==> src/rtl/cam_pkg.sv <==
// cam_pkg: shared constants and types for the CAM sequencing front-end.
//   NB_MEM / SIZE_ADDR  : CAM depth and index width
//   SCRUB_KEY_DEFAULT   : reserved filler key written on scrub
//   state_t             : cam_ctrl FSM states
//   RESP_*              : resp_code encodings; OP_* : resp_op encodings
package cam_pkg;

  localparam int unsigned NB_MEM     = 16;
  localparam int unsigned SIZE_ADDR  = 4;
  localparam int unsigned KEY_W      = 8;
  localparam int unsigned CNT_W      = SIZE_ADDR + 1;
  localparam int unsigned CAM_ADDR_W = SIZE_ADDR + 1;
  localparam int unsigned CODE_W     = 2;

  localparam logic [KEY_W-1:0] SCRUB_KEY_DEFAULT = 8'hFF;

  localparam logic [CODE_W-1:0] RESP_OK   = 2'b00;
  localparam logic [CODE_W-1:0] RESP_MISS = 2'b01;
  localparam logic [CODE_W-1:0] RESP_FULL = 2'b10;
  localparam logic [CODE_W-1:0] RESP_DUP  = 2'b11;

  localparam logic OP_LOOKUP = 1'b0;
  localparam logic OP_INSERT = 1'b1;

  typedef enum logic [2:0] {
    ST_SCRUB,
    ST_IDLE,
    ST_LOOK,
    ST_EVAL,
    ST_WRITE,
    ST_RESP
  } state_t;

endpackage

==> src/rtl/rr_arb2.sv <==
// rr_arb2: two-way round-robin arbiter between the insert and lookup ports.
//   en        : arbitration allowed this cycle
//   ins_valid : insert requester valid
//   lk_valid  : lookup requester valid
//   gnt       : one-hot {insert, lookup}; exactly one bit high whenever en
//   fire      : granted port is also valid (handshake)
module rr_arb2
  import cam_pkg::*;
(
  input  logic       clk,
  input  logic       rst_n,
  input  logic       en,
  input  logic       ins_valid,
  input  logic       lk_valid,
  output logic [1:0] gnt,
  output logic       fire
);

  logic last;
  logic pick_ins;

  // Prefer the port that was not granted last; an idle arbiter still offers
  // ready to that port so exactly one ready is up while enabled.
  always_comb begin
    pick_ins = 1'b0;
    gnt      = 2'b00;
    if (lk_valid) begin
      pick_ins = ins_valid && (last == OP_LOOKUP);
    end else begin
      pick_ins = ins_valid || (last == OP_LOOKUP);
    end
    if (en) begin
      gnt = pick_ins ? 2'b10 : 2'b01;
    end
  end

  assign fire = (gnt[1] && ins_valid) || (gnt[0] && lk_valid);

  // Last granted port; starts at lookup so insert wins the first tie.
  always_ff @(posedge clk or negedge rst_n) begin
    if (!rst_n) begin
      last <= OP_LOOKUP;
    end else if (fire) begin
      last <= gnt[1] ? OP_INSERT : OP_LOOKUP;
    end
  end

endmodule

==> src/rtl/cam_ctrl.sv <==
// cam_ctrl: arbitrates insert/lookup requesters onto a 16-entry CAM, keeps
// keys unique and densely packed, and scrubs the CAM on reset or clr.
//   ins_* / lk_*   : valid/ready request ports with 8-bit keys
//   clr            : scrub request pulse (held pending until serviced)
//   resp_*         : one-cycle registered response (op, code, index)
//   count / busy   : valid-entry count and non-IDLE indication
//   cam_*          : control/data pins of the attached cam instance
module cam_ctrl
  import cam_pkg::*;
#(
  parameter logic [KEY_W-1:0] SCRUB_KEY = SCRUB_KEY_DEFAULT
) (
  input  logic                  clk,
  input  logic                  rst_n,
  input  logic                  ins_valid,
  output logic                  ins_ready,
  input  logic [KEY_W-1:0]      ins_key,
  input  logic                  lk_valid,
  output logic                  lk_ready,
  input  logic [KEY_W-1:0]      lk_key,
  input  logic                  clr,
  output logic                  resp_valid,
  output logic                  resp_op,
  output logic [CODE_W-1:0]     resp_code,
  output logic [SIZE_ADDR-1:0]  resp_idx,
  output logic [CNT_W-1:0]      count,
  output logic                  busy,
  output logic                  cam_enable,
  output logic                  cam_write,
  output logic [CAM_ADDR_W-1:0] cam_addr,
  output logic [KEY_W-1:0]      cam_data,
  input  logic [CAM_ADDR_W-1:0] cam_out,
  input  logic                  cam_found
);

  state_t                state_q, state_d;
  logic [SIZE_ADDR-1:0]  ptr_q;
  logic [SIZE_ADDR-1:0]  idx_q;
  logic [CNT_W-1:0]      count_q;
  logic [KEY_W-1:0]      key_q;
  logic                  op_q;
  logic                  clr_pend_q;
  logic                  resp_valid_q;
  logic                  resp_op_q;
  logic [CODE_W-1:0]     resp_code_q;
  logic [SIZE_ADDR-1:0]  resp_idx_q;

  logic                  arb_en;
  logic                  fire;
  logic [1:0]            gnt;
  logic                  resp_load;
  logic                  count_inc;
  logic                  clr_accept;
  logic [CODE_W-1:0]     resp_code_d;
  logic [SIZE_ADDR-1:0]  resp_idx_d;

  // The CAM never reports an index above 15; the top bit carries nothing.
  logic                  unused_cam_msb;
  assign unused_cam_msb = cam_out[SIZE_ADDR];

  assign arb_en = (state_q == ST_IDLE) && !clr_pend_q;

  rr_arb2 u_arb (
    .clk       (clk),
    .rst_n     (rst_n),
    .en        (arb_en),
    .ins_valid (ins_valid),
    .lk_valid  (lk_valid),
    .gnt       (gnt),
    .fire      (fire)
  );

  assign ins_ready  = gnt[1];
  assign lk_ready   = gnt[0];
  assign resp_valid = resp_valid_q;
  assign resp_op    = resp_op_q;
  assign resp_code  = resp_code_q;
  assign resp_idx   = resp_idx_q;
  assign count      = count_q;

  // State register.
  always_ff @(posedge clk or negedge rst_n) begin
    if (!rst_n) begin
      state_q <= ST_SCRUB;
    end else begin
      state_q <= state_d;
    end
  end

  // Next-state and decoded CAM controls.
  always_comb begin
    state_d     = state_q;
    busy        = 1'b1;
    cam_enable  = 1'b0;
    cam_write   = 1'b0;
    cam_addr    = '0;
    cam_data    = key_q;
    resp_load   = 1'b0;
    resp_code_d = RESP_OK;
    resp_idx_d  = '0;
    count_inc   = 1'b0;
    clr_accept  = 1'b0;
    case (state_q)
      ST_SCRUB: begin
        cam_write = 1'b1;
        cam_addr  = {1'b0, ptr_q};
        cam_data  = SCRUB_KEY;
        if (ptr_q == SIZE_ADDR'(NB_MEM - 1)) state_d = ST_IDLE;
      end
      ST_IDLE: begin
        busy = 1'b0;
        if (clr_pend_q) begin
          clr_accept = 1'b1;
          state_d    = ST_SCRUB;
        end else if (fire) begin
          state_d = ST_LOOK;
        end
      end
      ST_LOOK: begin
        // The reserved key never reaches the CAM: it would match every scrubbed slot.
        if (key_q == SCRUB_KEY) begin
          resp_load   = 1'b1;
          resp_code_d = (op_q == OP_INSERT) ? RESP_DUP : RESP_MISS;
          state_d     = ST_RESP;
        end else begin
          cam_enable = 1'b1;
          state_d    = ST_EVAL;
        end
      end
      ST_EVAL: begin
        if (op_q == OP_LOOKUP) begin
          resp_load   = 1'b1;
          resp_code_d = cam_found ? RESP_OK : RESP_MISS;
          resp_idx_d  = cam_found ? idx_q : '0;
          state_d     = ST_RESP;
        end else if (cam_found) begin
          resp_load   = 1'b1;
          resp_code_d = RESP_DUP;
          resp_idx_d  = idx_q;
          state_d     = ST_RESP;
        end else if (count_q == CNT_W'(NB_MEM)) begin
          resp_load   = 1'b1;
          resp_code_d = RESP_FULL;
          state_d     = ST_RESP;
        end else begin
          state_d = ST_WRITE;
        end
      end
      ST_WRITE: begin
        // No deletes, so the next free slot is always count.
        cam_write   = 1'b1;
        cam_addr    = {1'b0, count_q[SIZE_ADDR-1:0]};
        count_inc   = 1'b1;
        resp_load   = 1'b1;
        resp_code_d = RESP_OK;
        resp_idx_d  = count_q[SIZE_ADDR-1:0];
        state_d     = ST_RESP;
      end
      ST_RESP: begin
        state_d = ST_IDLE;
      end
      default: begin
        state_d = ST_SCRUB;
      end
    endcase
  end

  // Datapath: scrub pointer, entry count, latched request, pending clear, response.
  always_ff @(posedge clk or negedge rst_n) begin
    if (!rst_n) begin
      ptr_q        <= '0;
      count_q      <= '0;
      key_q        <= '0;
      op_q         <= OP_LOOKUP;
      idx_q        <= '0;
      clr_pend_q   <= 1'b0;
      resp_valid_q <= 1'b0;
      resp_op_q    <= OP_LOOKUP;
      resp_code_q  <= RESP_OK;
      resp_idx_q   <= '0;
    end else begin
      ptr_q <= (state_q == ST_SCRUB) ? ptr_q + SIZE_ADDR'(1) : '0;

      if (clr_accept || state_q == ST_SCRUB) begin
        count_q <= '0;
      end else if (count_inc) begin
        count_q <= count_q + CNT_W'(1);
      end

      if (fire) begin
        key_q <= gnt[1] ? ins_key : lk_key;
        op_q  <= gnt[1] ? OP_INSERT : OP_LOOKUP;
      end

      // cam_out is only meaningful while cam_data still holds the key.
      if (state_q == ST_LOOK) idx_q <= cam_out[SIZE_ADDR-1:0];

      clr_pend_q <= clr || (clr_pend_q && !clr_accept);

      resp_valid_q <= resp_load;
      if (resp_load) begin
        resp_op_q   <= op_q;
        resp_code_q <= resp_code_d;
        resp_idx_q  <= resp_idx_d;
      end
    end
  end

endmodule

==> config.mk <==
export PLATFORM = asap7
export DESIGN_NAME = cam_ctrl
export DESIGN_NICKNAME = d
export VERILOG_FILES = /design/src/rtl/cam_pkg.sv /design/src/rtl/rr_arb2.sv /design/src/rtl/cam_ctrl.sv
export SDC_FILE = /design/constraint.sdc
export NUM_CORES = 1
export LEC_CHECK = 0
export BUFFER_PORTS_ARGS = -buffer_cell BUFx2_ASAP7_75t_R
export CORE_MARGIN = 1
export CORE_UTILIZATION = 35
export CORNER = WC
export DETAILED_ROUTE_END_ITERATION = 8
export SLEW_MARGIN = 20
export SYNTH_ARGS = -nofsm -noshare
export SYNTH_HDL_FRONTEND = slang
export SYNTH_SLANG_ARGS = --single-unit
==> constraint.sdc <==
# times in ps, capacitances in fF
create_clock -name clk -period 520 [get_ports clk]
set_input_delay 78 -clock clk [delete_from_list [all_inputs] [get_ports clk]]
set_output_delay 78 -clock clk [all_outputs]
set_load 1 [all_outputs]
After elaboration in Yosys (flattened, before gate mapping):

Cells that the tools add are included.

* register bits after elaboration: 34
* latch bits: 0
* bits in writable memories: 0
* ROM bits: 0
* bits of input ports: 27
* output and inout bits: 31
* word-level logic and storage cells: 78
* memories: 0

* add/sub/neg operators: 2
* $mul: 0
* div/mod/pow operators: 0
* magnitude comparators: 0
* equality and inequality tests: 10
* shift-type cells: 0
* muxes and demuxes: 39
* bitwise operators: 1
* reduce and logical (&&, ||, !) cells: 15

Operators by type and width (number)
* $pmux 3 s6: 1
* $mux 1: 17
* $mux 8: 2
* $pmux 4 s2: 2
* $mux 2: 7
* $mux 3: 4
* $mux 5: 2
* $eq 8x8->1 const B: 1
* $mux 4: 2
* $eq 3x2->1 const B: 2
* $eq 3x3->1 const B: 2
* $add 5x1->5 const B: 1
* $eq 5x5->1 const B: 1
* $logic_and 1x1->1: 5
* $add 4x1->4 const B: 1
* $eq 4x4->1 const B: 1
* $logic_or 1x1->1: 4
* $pmux 2 s2: 1
* $eq 3x1->1 const B: 1
* $logic_not 3->1: 1
* $ne 3x3->1 const B: 1
* $pmux 1 s3: 1
* $logic_not 1->1: 2
* $ne 2x2->1 const B: 1
* other kinds (4): 4

Longest topological paths before layout:

Gate-level depths: netlist of run 1.

* word-level depth: 10
* mapped depth: 7
* gate-level depth less buffers: 5

Cells and area by module:

A second synthesis of run 1 with hierarchy kept.

* cells, all modules: 213
* area, all modules: 29.481 µm²

Modules (own cells, without submodules)
* cam_ctrl: instances 1, cells an instance 202, area an instance 28.212 µm², seq. area each 12.889 µm²
* rr_arb2: instances 1, cells an instance 11, area an instance 1.268 µm², seq. area each 0.379 µm²

Least setup slack after synthesis of run 1:

Ideal clock, no wire load.

* path kind: register to output
* start: register state_q[0]
* end: output port cam_addr[1]
* data arrival time: 328.1 ps
* required time: 442.0 ps
* setup slack: 113.9 ps
* cell stages (with the launch flop): 7
* path buffers: 2
* cells stage by stage: DFFASRHQNx1 > BUFx4f > NAND2x1 > INVx3 > NAND2x1 > BUFx3 > OAI22x1

* longest elaborated chain between the ends: 2

Ends and longest elaborated chain
* start: declaration: line cam_ctrl.sv:36 `state_t state_q, state_d;`
* start signal: assignment: line cam_ctrl.sv:86 `state_q <= state_d;`
* $eq 3x3->1 or $logic_not 3->1 (tied branches): line cam_ctrl.sv:103 `case (state_q)`
* $pmux 4 s2 (*): line cam_ctrl.sv:103
* end: declaration: line cam_ctrl.sv:30 `output logic [CAM_ADDR_W-1:0] cam_addr,`

Mark *: on every way between the ends. The rest lies on a longest branch, timed or not.

Worst setup path after layout of run 1:

* start: register state_q[0]
* end: output port ins_ready

* longest elaborated chain between the ends: 3

Ends and longest elaborated chain
* $eq 3x1->1: line cam_ctrl.sv:61 `assign arb_en = (state_q == ST_IDLE) && !clr_pend_q;`
* $logic_and 1x1->1: line cam_ctrl.sv:61
* $mux 2: line rr_arb2.sv:32 `if (en) begin`
* end: declaration: line cam_ctrl.sv:16 `output logic ins_ready,`

No other way between the ends.

==> results of run 1 <==
==> through the flow <==
stage               cells  cell area [um2]  hold slack, ps  util [%]
finish                377             38.9            10.4      45.4
global route          377             38.9            6.62      45.4
CTS                   374             38.4            14.4      44.8
detailed placement    363             37.4            99.3      43.6
global placement      363             37.4            98.0      43.6
floorplan             248             32.4            49.8         -
==> cells in the final DEF (no fill, tap or decap), types with 6 or more instances in the layout <==
master,instances
AND2x2,27
AO21x1,13
BUFx2,69
DFFASRHQNx1,34
INVx1,22
NAND2x1,24
NOR2x1,6
OA31x2,9
OAI22x1,8
TIEHIx1,34
==> what timing repair did <==
action / in CTS / in global routing
hold buffers: 0 / 1
setup buffers: 3 / 0
resized for setup: 0 / 2
hold endpoints to repair: 0 / 9
setup endpoints to repair: 1 / 10
==> how the worst min path moves through the flow <==
stage,startpoint,end
after floorplan,rst_n,clr_pend_q$_DFF_PN0_
after global placement,ptr_q[3]$_DFF_PN0_,ptr_q[3]$_DFF_PN0_
after detailed placement,ptr_q[3]$_DFF_PN0_,ptr_q[3]$_DFF_PN0_
after CTS,clr,clr_pend_q$_DFF_PN0_
after global routing,rst_n,resp_valid$_DFF_PN0_
final,rst_n,resp_valid$_DFF_PN0_
==> area by class of cell <==
type                    count  area [um2]
tie cells                  35        1.53
multi-input cells         140        15.4
clock inverters             1      0.0875
fillers                   474        46.8
clock buffers               7       0.744
repair buffers             68        5.25
inverters                  24        1.09
well taps                  68        1.98
flip-flops and latches     34        12.9
==> registers in the layout, indices dropped and copies added, names as in the netlist, 2 cells and up <==
name,flops
key_q,8
state_q,3
ptr_q,4
resp_idx,4
idx_q,4
count,5
resp_code,2
==> per-layer routing <==
layer | GRT usage, % | part of all wire [%] | vias to the layer above
M1 | - | - | 873
M2 | 13.1 | 39 | 1174
M3 | 11.3 | 47 | 104
M4 | 3.10 | 11 | 24
M5 | 2.08 | 3.0 | 0
M6 | 0 | 0 | 0
M7 | 0 | 0 | -
==> Yosys cell counts, types with 2 or more instances <==
master	instances	area (um2)
AOI21x1	4	0.467
AND3x1	4	0.350
INVx1	22	0.962
OR3x1	5	0.437
OR5x1	3	0.350
OA21x2	2	0.204
OR4x1	5	0.510
NOR2x1	6	0.525
OA211x2	5	0.583
BUFx3	7	0.612
OAI21x1	5	0.583
MAJx2	2	0.262
OA31x2	9	1.97
BUFx4f	2	0.233
AO21x1	13	1.14
XNOR2x2	2	0.321
OAI22x1	8	1.17
AND2x2	27	2.36
BUFx2	2	0.146
AND4x1	2	0.204
NAND2x1	25	2.19
DFFASRHQNx1	34	12.9
AO21x2	4	0.408
BUFx6f	4	0.583
==> cells by family after synthesis <==
group                      share of synthesized area [%]
adders and majority gates                          0.848
buffers and inverters                               8.62
other                                              0.283
AOI/OAI and AO/OA                                   23.2
DFF                                                 41.7
and+or+nand+nor                                     23.8
xor gates and xnor gates                            1.56
==> power groups by stage <==
| stage | sequential [mW] | clock [mW] | combinational (mW) |
|---|---|---|---|
| 2_1_floorplan | 0.0841 | 0 | 0.0769 |
| 3_3_place_gp | 0.0866 | 0 | 0.0990 |
| 3_5_place_dp | 0.0869 | 0 | 0.0995 |
| 4_1_cts | 0.0852 | 0.0413 | 0.100 |
| 5_1_grt | 0.0865 | 0.0430 | 0.107 |
| 6_report | 0.0849 | 0.0408 | 0.100 |
==> worst max-delay path, stage by stage, from the launching register on <==
cell	delay (ps)
DFFASRHQNx1	105
BUFx2	57
INVx1	42
AND3x2	70
AND2x2	36
BUFx2	27
==> impl_metrics.py, run 1 <==
metrics = {
    "timing": {
        "fin_crit_sh_pct": 95.3,
        "worstMarginPinSlew_ps": 130,
        "setup_ws_ps": 24.6,
        "setup_tns_ps": 0,
        "fmax_mhz": 2020,
        "period_minus_slack_ps": 495,
        "fin_worst_skew_ps": 7.95,
        "hold_viol_final": 0,
        "slew_headroom_pct": 59.3,
        "rsz0062_at_grt": "no",
        "setup_viol": 0,
        "finalMaxSlewViolations": 0,
    },
    "clock_network": {
        "htree_levels": 2,
        "cts_buffers": 5,
        "clkSinkCount": 34,
        "clk_pin_slew_ps": 53,
        "cts.path.max_buffers": 2,
        "cts_root_buffer": "BUFx2",
        "cts_tree": "done",
        "insertion_delay_ps": 79,
    },
    "final_layout": {
        "drive_gt1_share_pct": 44.7,
        "n_antenna_cell": 0,
        "area_growth_pct": 25.9,
        "nets": 335,
    },
    "place": {
        "place.gp.congestion": 0.538,
        "dp_hpwl_um": 473,
        "place_ws_ps": 87.8,
        "io_buffers": 55,
    },
    "die": {
        "die_width_um": 11.4,
        "rows": 34,
        "start_util_pct": 36.1,
        "dieHeight_um": 11.4,
        "ios": 58,
        "die-area_um2": 130,
        "core_um2": 85.8,
    },
    "worst_setup_path": {
        "r2r_start": "key_q[1]$_DFFE_PN0P_",
        "critPathKind": "reg2out",
        "critical_path.startpoint": "state_q[0]$_DFFE_PN0P_",
        "end_kind": "output pin",
        "crit_path_start_kind": "flip-flop",
        "r2r_slack_ps": 95,
        "r2r-end": "resp_code[1]$_DFFE_PN0P_",
        "crit_path_end": "ins_ready",
        "reg2reg_depth": 4,
        "crit_arrival_ps": 417,
        "worstPathMaxFanout": 11,
        "cp_data_required_time_ps": 442,
    },
    "drt": {
        "m4WireLength_um": 66,
        "antenna_left": 0,
        "viasPerCell": 5.77,
        "drt_iter0_drc": 55,
        "wl_um": 607,
        "wl_m3_um": 284,
        "first_pass_iters": 3,
        "route.detailed.drc": 0,
        "wl_m2_um": 237,
        "drt-wirelength-per-cell_um": 1.61,
        "vias": 2175,
    },
    "global_routing": {
        "grt_usage_pct": 6.01,
        "grt_max_degree": 35,
        "grt_pass1_vias": 2163,
        "grt_first_pass_wirelength_mm": 1.04,
        "grt_overflow": 0,
    },
    "pwr": {
        "power.share.clock_pct": 18.1,
        "p_sw_mw": 0.0826,
        "p_comb_share_pct": 44.4,
        "netSwitchingFraction_pct": 36.6,
        "peakVddDrop_mv": 1.51,
        "seqPwrFrac_pct": 37.6,
        "p_leak_nw": 427,
        "p_per_area_nw_per_um2": 5800,
        "power_mw": 0.226,
        "intPower_mw": 0.143,
    },
    "yosys": {
        "ys.flop_type": "DFFASRHQNx1",
        "syn_inst": 215,
        "avgSynthCellArea_um2": 0.144,
        "synth_cell_type_count": 37,
        "ys_seq_elements": 34,
        "yosys_warnings": 1,
        "ys_seq_area_share_pct": 41.7,
        "async_reset_ff_share_pct": 100,
        "synth_area_um2": 30.9,
    },
    "min_path": {
        "hold_path_class": "in2async",
    },
    "run_status": {
        "outcome": "completed",
    },
    "job": {
        "cap_violations": 0,
    },
}
Note: power is estimated with default switching activity, not from simulation.
==> run 2: changes to the inputs <==
--- a/config.mk
+++ b/config.mk
@@ -5,6 +5,7 @@
 export SDC_FILE = /design/constraint.sdc
 export NUM_CORES = 1
 export LEC_CHECK = 0
+export ABC_AREA = 1
 export BUFFER_PORTS_ARGS = -buffer_cell BUFx2_ASAP7_75t_R
 export CORE_MARGIN = 1
 export CORE_UTILIZATION = 35
==> run 2 against run 1 <==
Final cell count grew 9.0%. Fmax is 0.20% higher. Critical endpoint is now cam_enable. Largest power group unchanged. First-iteration DRC count down 35%. Clock-buffer cell count did not move. Sequential share of layout area fell by 1.6 points. Setup slack improved by 0.98 ps. Critical path depth decreased by 1.
==> impl_metrics.py, run 2 <==
metrics = {
    "run_status": {
        "outcome": "completed",
    },
    "timing": {
        "fmax_mhz": 2020,
        "slew_headroom_pct": 67.1,
        "fin_crit_sh_pct": 95.1,
        "fin_worst_skew_ps": 7.93,
        "setup_viol": 0,
        "setup_ws_ps": 25.6,
        "worstMarginPinSlew_ps": 105,
        "finalMaxSlewViolations": 0,
        "holdWs_ps": 13.2,
        "hold_viol_final": 0,
        "setup_tns_ps": 0,
        "rsz0062_at_grt": "no",
        "period_minus_slack_ps": 494,
    },
    "final_layout": {
        "drive_gt1_share_pct": 31.4,
        "final_cell_mix": "74 x BUFx2, 34 x INVx1, 34 x DFFASRHQNx1, 34 x TIEHIx1, 33 x NOR2x1",
        "regArea_um2": 12.9,
        "nets": 368,
        "fin_util_pct": 44.8,
        "multi_input_area_um2": 16.7,
        "n_antenna_cell": 0,
        "top_register": "key_q",
        "largest_reg_flops": 8,
        "final_common_cell": "BUFx2",
        "stdcell_area_um2": 41.0,
        "nFillCells": 508,
        "area_growth_pct": 24.5,
    },
    "drt": {
        "antenna_left": 0,
        "route.detailed.drc": 0,
        "wl_um": 614,
        "drt_iter0_drc": 36,
        "first_pass_iters": 2,
        "drt-wirelength-per-cell_um": 1.49,
        "vias": 2282,
        "viasPerCell": 5.55,
    },
    "place": {
        "io_buffers": 55,
        "place.gp.congestion": 0.528,
        "dp_hpwl_um": 488,
        "place_area_um2": 39.4,
        "place_ws_ps": 78.6,
    },
    "worst_setup_path": {
        "crit_arrival_ps": 416,
        "path_common_cell": "BUFx2",
        "crit_family": "flip-flops",
        "end_kind": "output pin",
        "crit_slowest_cell": "DFFASRHQNx1",
        "critPathKind": "reg2out",
        "crit_path_start_kind": "flip-flop",
        "crit_buf_inv": 2,
        "r2r_start": "state_q[2]$_DFFE_PN0P_",
        "critical_path.startpoint": "state_q[2]$_DFFE_PN0P_",
        "worstPathMaxFanout": 11,
        "cpPeakStageDelay_ps": 133,
        "crit_chain": "BUFx2 -> AND3x4 -> OA21x2 -> BUFx2",
        "cp_data_required_time_ps": 442,
    },
    "min_path": {
        "hold_path_class": "in2async",
    },
    "clock_network": {
        "insertion_delay_ps": 77,
        "htree_levels": 2,
        "cts_buffers": 5,
        "clkSinkCount": 34,
        "cts_tree": "done",
        "cts.path.max_buffers": 2,
        "cts_root_buffer": "BUFx2",
        "clk_pin_slew_ps": 48,
        "cts_resized": 0,
    },
    "die": {
        "die_width_um": 11.7,
        "ios": 58,
        "dieHeight_um": 11.7,
        "rows": 35,
        "start_util_pct": 36.0,
        "core_um2": 91.3,
        "die-area_um2": 137,
    },
    "global_routing": {
        "grt_pass1_vias": 2157,
        "grt_usage_pct": 5.79,
        "grt_max_degree": 35,
        "grt_overflow": 0,
        "grt_first_pass_wirelength_mm": 1.01,
    },
    "pwr": {
        "p_leak_nw": 442,
        "peakVddDrop_mv": 1.53,
        "p_per_area_nw_per_um2": 5390,
    },
    "yosys": {
        "synth_cell_type_count": 32,
        "ys.flop_type": "DFFASRHQNx1",
        "ys_seq_area_share_pct": 39.2,
        "ys_seq_elements": 34,
        "synth_area_leaders": "DFFASRHQNx1 39%, OAI21x1 11%, NOR2x1 8.8%",
        "yosysTopAreaCell": "DFFASRHQNx1",
        "synth_common_cells": "34 x DFFASRHQNx1, 34 x INVx1, 33 x NOR2x1, 30 x OAI21x1, 27 x NAND2x1",
        "synth_top_area_share_pct": 39.2,
        "syn_inst": 239,
        "avgSynthCellArea_um2": 0.138,
        "synth_area_um2": 32.9,
        "async_reset_ff_share_pct": 100,
        "yosys_warnings": 1,
    },
    "job": {
        "cap_violations": 0,
    },
}
run 2: cell count changes after synthesis, sizes merged, moves of 5 or more:
| cell | change |
|---|---|
| AND2 | -18 |
| BUF | -7 |
| INV | +15 |
| NAND3 | +5 |
| NOR2 | +31 |
| OA31 | -9 |
| OAI21 | +25 |
| OAI22 | -7 |
| OR3 | -6 |
| OR4 | -5 |
run 2: power by group:
part           total [mW]  internal, mW  switching [mW]
clock network      0.0297        0.0106          0.0191
logic               0.107        0.0474          0.0594
registers          0.0838        0.0683          0.0154
total               0.221         0.126          0.0939
run 2: what timing repair did:
item | in CTS | in global routing
setup buffers | 2 | 6
setup endpoints to repair | 4 | 5
pin swaps | 0 | 1
hold endpoints to repair | 0 | 6
hold buffers | 0 | 1
run 2: per-layer routing:
metal / GRT usage (%) / vias up / routed length [um]
M3: 10.8 / 99 / 279
M4: 2.97 / 28 / 65
M7: 0 / - / 0
M5: 1.77 / 0 / 19
M2: 13.1 / 1234 / 248
M1: - / 921 / -
M6: 0 / 0 / 0
run 2: kinds of logic after synthesis:
logic type,after synthesis,share of synthesized area (%)
buffers and inverters,47,9.84
flip-flops,34,39.2
XOR/XNOR,4,1.95
AND/OR/NAND/NOR,84,25.7
adder cells (fa/ha/maj),1,0.399
other,2,0.266
AO/OA/AOI/OAI,67,22.7
run 2: final cells by class:
| cell class | instances | area share, % |
|---|---|---|
| clock buffers | 7 | 1.25 |
| inverters | 39 | 4.70 |
| multi-input cells | 156 | 40.7 |
| flip-flops and latches | 34 | 31.5 |
| well taps | 70 | 4.98 |
| tie cells | 35 | 3.74 |
| repair buffers | 70 | 13.1 |
run 2: worst register-to-register path: cells and delay by family (launching register included):
family / cells / stage delay [ps]
AO/OA/AOI/OAI: 1 / 28
buffers and inverters: 2 / 111
AND/OR/NAND/NOR: 3 / 149
flip-flops: 1 / 133
run 2: path summary, 6_finish.rpt:
kind | endpoint | slack (ps) | depth (start not counted)
max | cam_enable | 26 | 4
min | resp_valid$_DFF_PN0_ | 13 | 2
max reg2reg | resp_op$_DFFE_PN0P_ | 93 | 6
min reg2reg | resp_code[0]$_DFFE_PN0P_ | 81 | 1
max in group asynchronous | key_q[0]$_DFFE_PN0P_ | 422 | 3
min in group clk | clr_pend_q$_DFF_PN0_ | 22 | 2
run 2: stage by stage:
step / power [mW] / std cells
global route: 0.232 / 411
global placement: 0.190 / 393
floorplan: 0.170 / 272
finish: 0.221 / 411
CTS: 0.221 / 402
detailed placement: 0.191 / 393
==> run 3: changes to the inputs <==
--- a/config.mk
+++ b/config.mk
@@ -10,6 +10,7 @@
 export CORE_MARGIN = 1
 export CORE_UTILIZATION = 35
 export CORNER = WC
+export CTS_BUF_LIST = BUFx16f_ASAP7_75t_R
 export DETAILED_ROUTE_END_ITERATION = 8
 export SLEW_MARGIN = 20
 export SYNTH_ARGS = -nofsm -noshare
==> run 3 against run 2 <==
Die area unchanged. First-iteration DRC count is 5.6% higher. Utilization rose by 0.49 points. Final cell count fell by 2.2%. Non-clock buffer count down 9. Design area grew 1.1%. Clock skew decreased by 5.0 ps. Fmax down 1.0%. Wire length down 1.3%. Clock power rose to 2.6 times the previous value. Combinational power about the same.
==> impl_metrics.py, run 3 (synthesis gave the netlist of run 2 again) <==
metrics = {
    "drt": {
        "drt_iter0_drc": 38,
        "vias": 2245,
        "wl_um": 606,
        "antenna_left": 0,
        "route.detailed.drc": 0,
        "drt-wirelength-per-cell_um": 1.51,
        "viasPerCell": 5.58,
        "first_pass_iters": 3,
    },
    "job": {
        "cap_violations": 0,
    },
    "place": {
        "io_buffers": 55,
        "dp_cells": 393,
        "place_ws_ps": 78.6,
        "dp_hpwl_um": 488,
        "place.gp.congestion": 0.528,
    },
    "die": {
        "dieHeight_um": 11.7,
        "rows": 35,
        "ios": 58,
        "core_um2": 91.3,
        "die-area_um2": 137,
        "die_width_um": 11.7,
        "start_util_pct": 36.0,
    },
    "final_layout": {
        "top_register": "key_q",
        "n_antenna_cell": 0,
        "final_cell_count_no_fill": 402,
        "drive_gt1_share_pct": 28.9,
        "final_common_cell": "BUFx2",
        "area_growth_pct": 25.9,
        "nets": 359,
        "final_cell_mix": "59 x BUFx2, 36 x INVx1, 34 x DFFASRHQNx1, 34 x TIEHIx1, 33 x NOR2x1",
        "largest_reg_flops": 8,
    },
    "timing": {
        "fin_crit_sh_pct": 96.1,
        "rsz0062_at_grt": "no",
        "slew_headroom_pct": 55.8,
        "setup_ws_ps": 20.5,
        "setup_tns_ps": 0,
        "period_minus_slack_ps": 499,
        "fin_worst_skew_ps": 2.90,
        "finalMaxSlewViolations": 0,
        "hold_viol_final": 0,
        "worstMarginPinSlew_ps": 142,
        "setup_viol": 0,
        "fmax_mhz": 2000,
    },
    "clock_network": {
        "cts_buffers": 5,
        "cts.hold.buffers_added": 0,
        "clkSinkCount": 34,
        "cts_root_buffer": "BUFx16f",
        "htree_levels": 2,
        "insertion_delay_ps": 55,
        "cts_resized": 0,
        "cts_tree": "done",
        "cts.path.max_buffers": 2,
        "clk_pin_slew_ps": 14,
        "cts_setup_buffers": 0,
    },
    "worst_setup_path": {
        "crit_family": "flip-flops",
        "crit_arrival_ps": 421,
        "critPathKind": "reg2out",
        "reg2reg_depth": 7,
        "worstPathMaxFanout": 8,
        "path_common_cell": "BUFx2",
        "crit_chain": "NAND2x2 -> BUFx2 -> NOR2x2 -> AO22x1 -> BUFx2",
        "cp_data_required_time_ps": 442,
        "crit_buf_inv": 2,
        "cpPeakStageDelay_ps": 142,
        "crit_path_start_kind": "flip-flop",
        "crit_slowest_cell": "DFFASRHQNx1",
        "cp_num_cells": 5,
        "end_kind": "output pin",
    },
    "pwr": {
        "peakVddDrop_mv": 1.88,
        "p_leak_nw": 454,
        "p_per_area_nw_per_um2": 6420,
    },
    "run_status": {
        "outcome": "completed",
    },
    "global_routing": {
        "grt_overflow": 0,
        "grt_pass1_vias": 2135,
        "grt_max_degree": 35,
        "grt_usage_pct": 5.76,
        "grt_first_pass_wirelength_mm": 1.00,
    },
    "min_path": {
        "hold_path_class": "in2async",
    },
}
run 3: changes by cell type in the layout (fill, tap and decap cells not counted), sizes merged:
cell	delta
BUF	-11
INV	+2
run 3: per-stage QoR:
| stage | area (um2) | util [%] | hold WS (ps) | total power [mW] |
|---|---|---|---|---|
| floorplan | 34.3 | - | 49.8 | 0.170 |
| global placement | 39.4 | 43.1 | 81.8 | 0.190 |
| global route | 41.4 | 45.3 | 25.4 | 0.278 |
| CTS | 41.1 | 44.9 | 54.5 | 0.268 |
| finish | 41.4 | 45.3 | 24.6 | 0.266 |
| detailed placement | 39.4 | 43.1 | 82.2 | 0.191 |
run 3: worst paths after layout:
check	start	endpoint	slack, ps
max in group asynchronous	rst_n	clr_pend_q$_DFF_PN0_	420
hold / removal	rst_n	count[4]$_DFFE_PN0P_	25
hold reg to reg	resp_code[0]$_DFFE_PN0P_	resp_code[0]$_DFFE_PN0P_	82
setup / recovery	state_q[0]$_DFFE_PN0P_	cam_addr[0]	21
setup reg to reg	state_q[1]$_DFFE_PN0P_	resp_op$_DFFE_PN0P_	88
min in group clk	cam_out[3]	idx_q[3]$_DFFE_PN0P_	55
run 3: layer usage:
layer | GRT usage, % | part of all wire (%) | routed length, um | vias to the layer above
M7 | 0 | 0 | 0 | -
M6 | 0 | 0 | 0 | 0
M5 | 1.95 | 3.5 | 21 | 0
M4 | 2.70 | 9.9 | 60 | 28
M3 | 10.6 | 46 | 276 | 88
M2 | 13.2 | 41 | 248 | 1226
M1 | - | - | - | 903
run 3: area by class of cell:
class / count / area (um2)
tie cells: 35 / 1.53
clock buffers: 5 / 1.60
inverters: 39 / 1.92
clock inverters: 2 / 0.0875
well taps: 70 / 2.04
repair buffers: 61 / 4.65
fillers: 498 / 49.9
multi-input cells: 156 / 16.7
flip-flops and latches: 34 / 12.9
run 3: power breakdown:
part	total [mW]	internal (mW)	switching [mW]
clock	0.0764	0.0522	0.0241
combinational	0.104	0.0457	0.0575
sequential	0.0859	0.0692	0.0166
total	0.266	0.167	0.0982
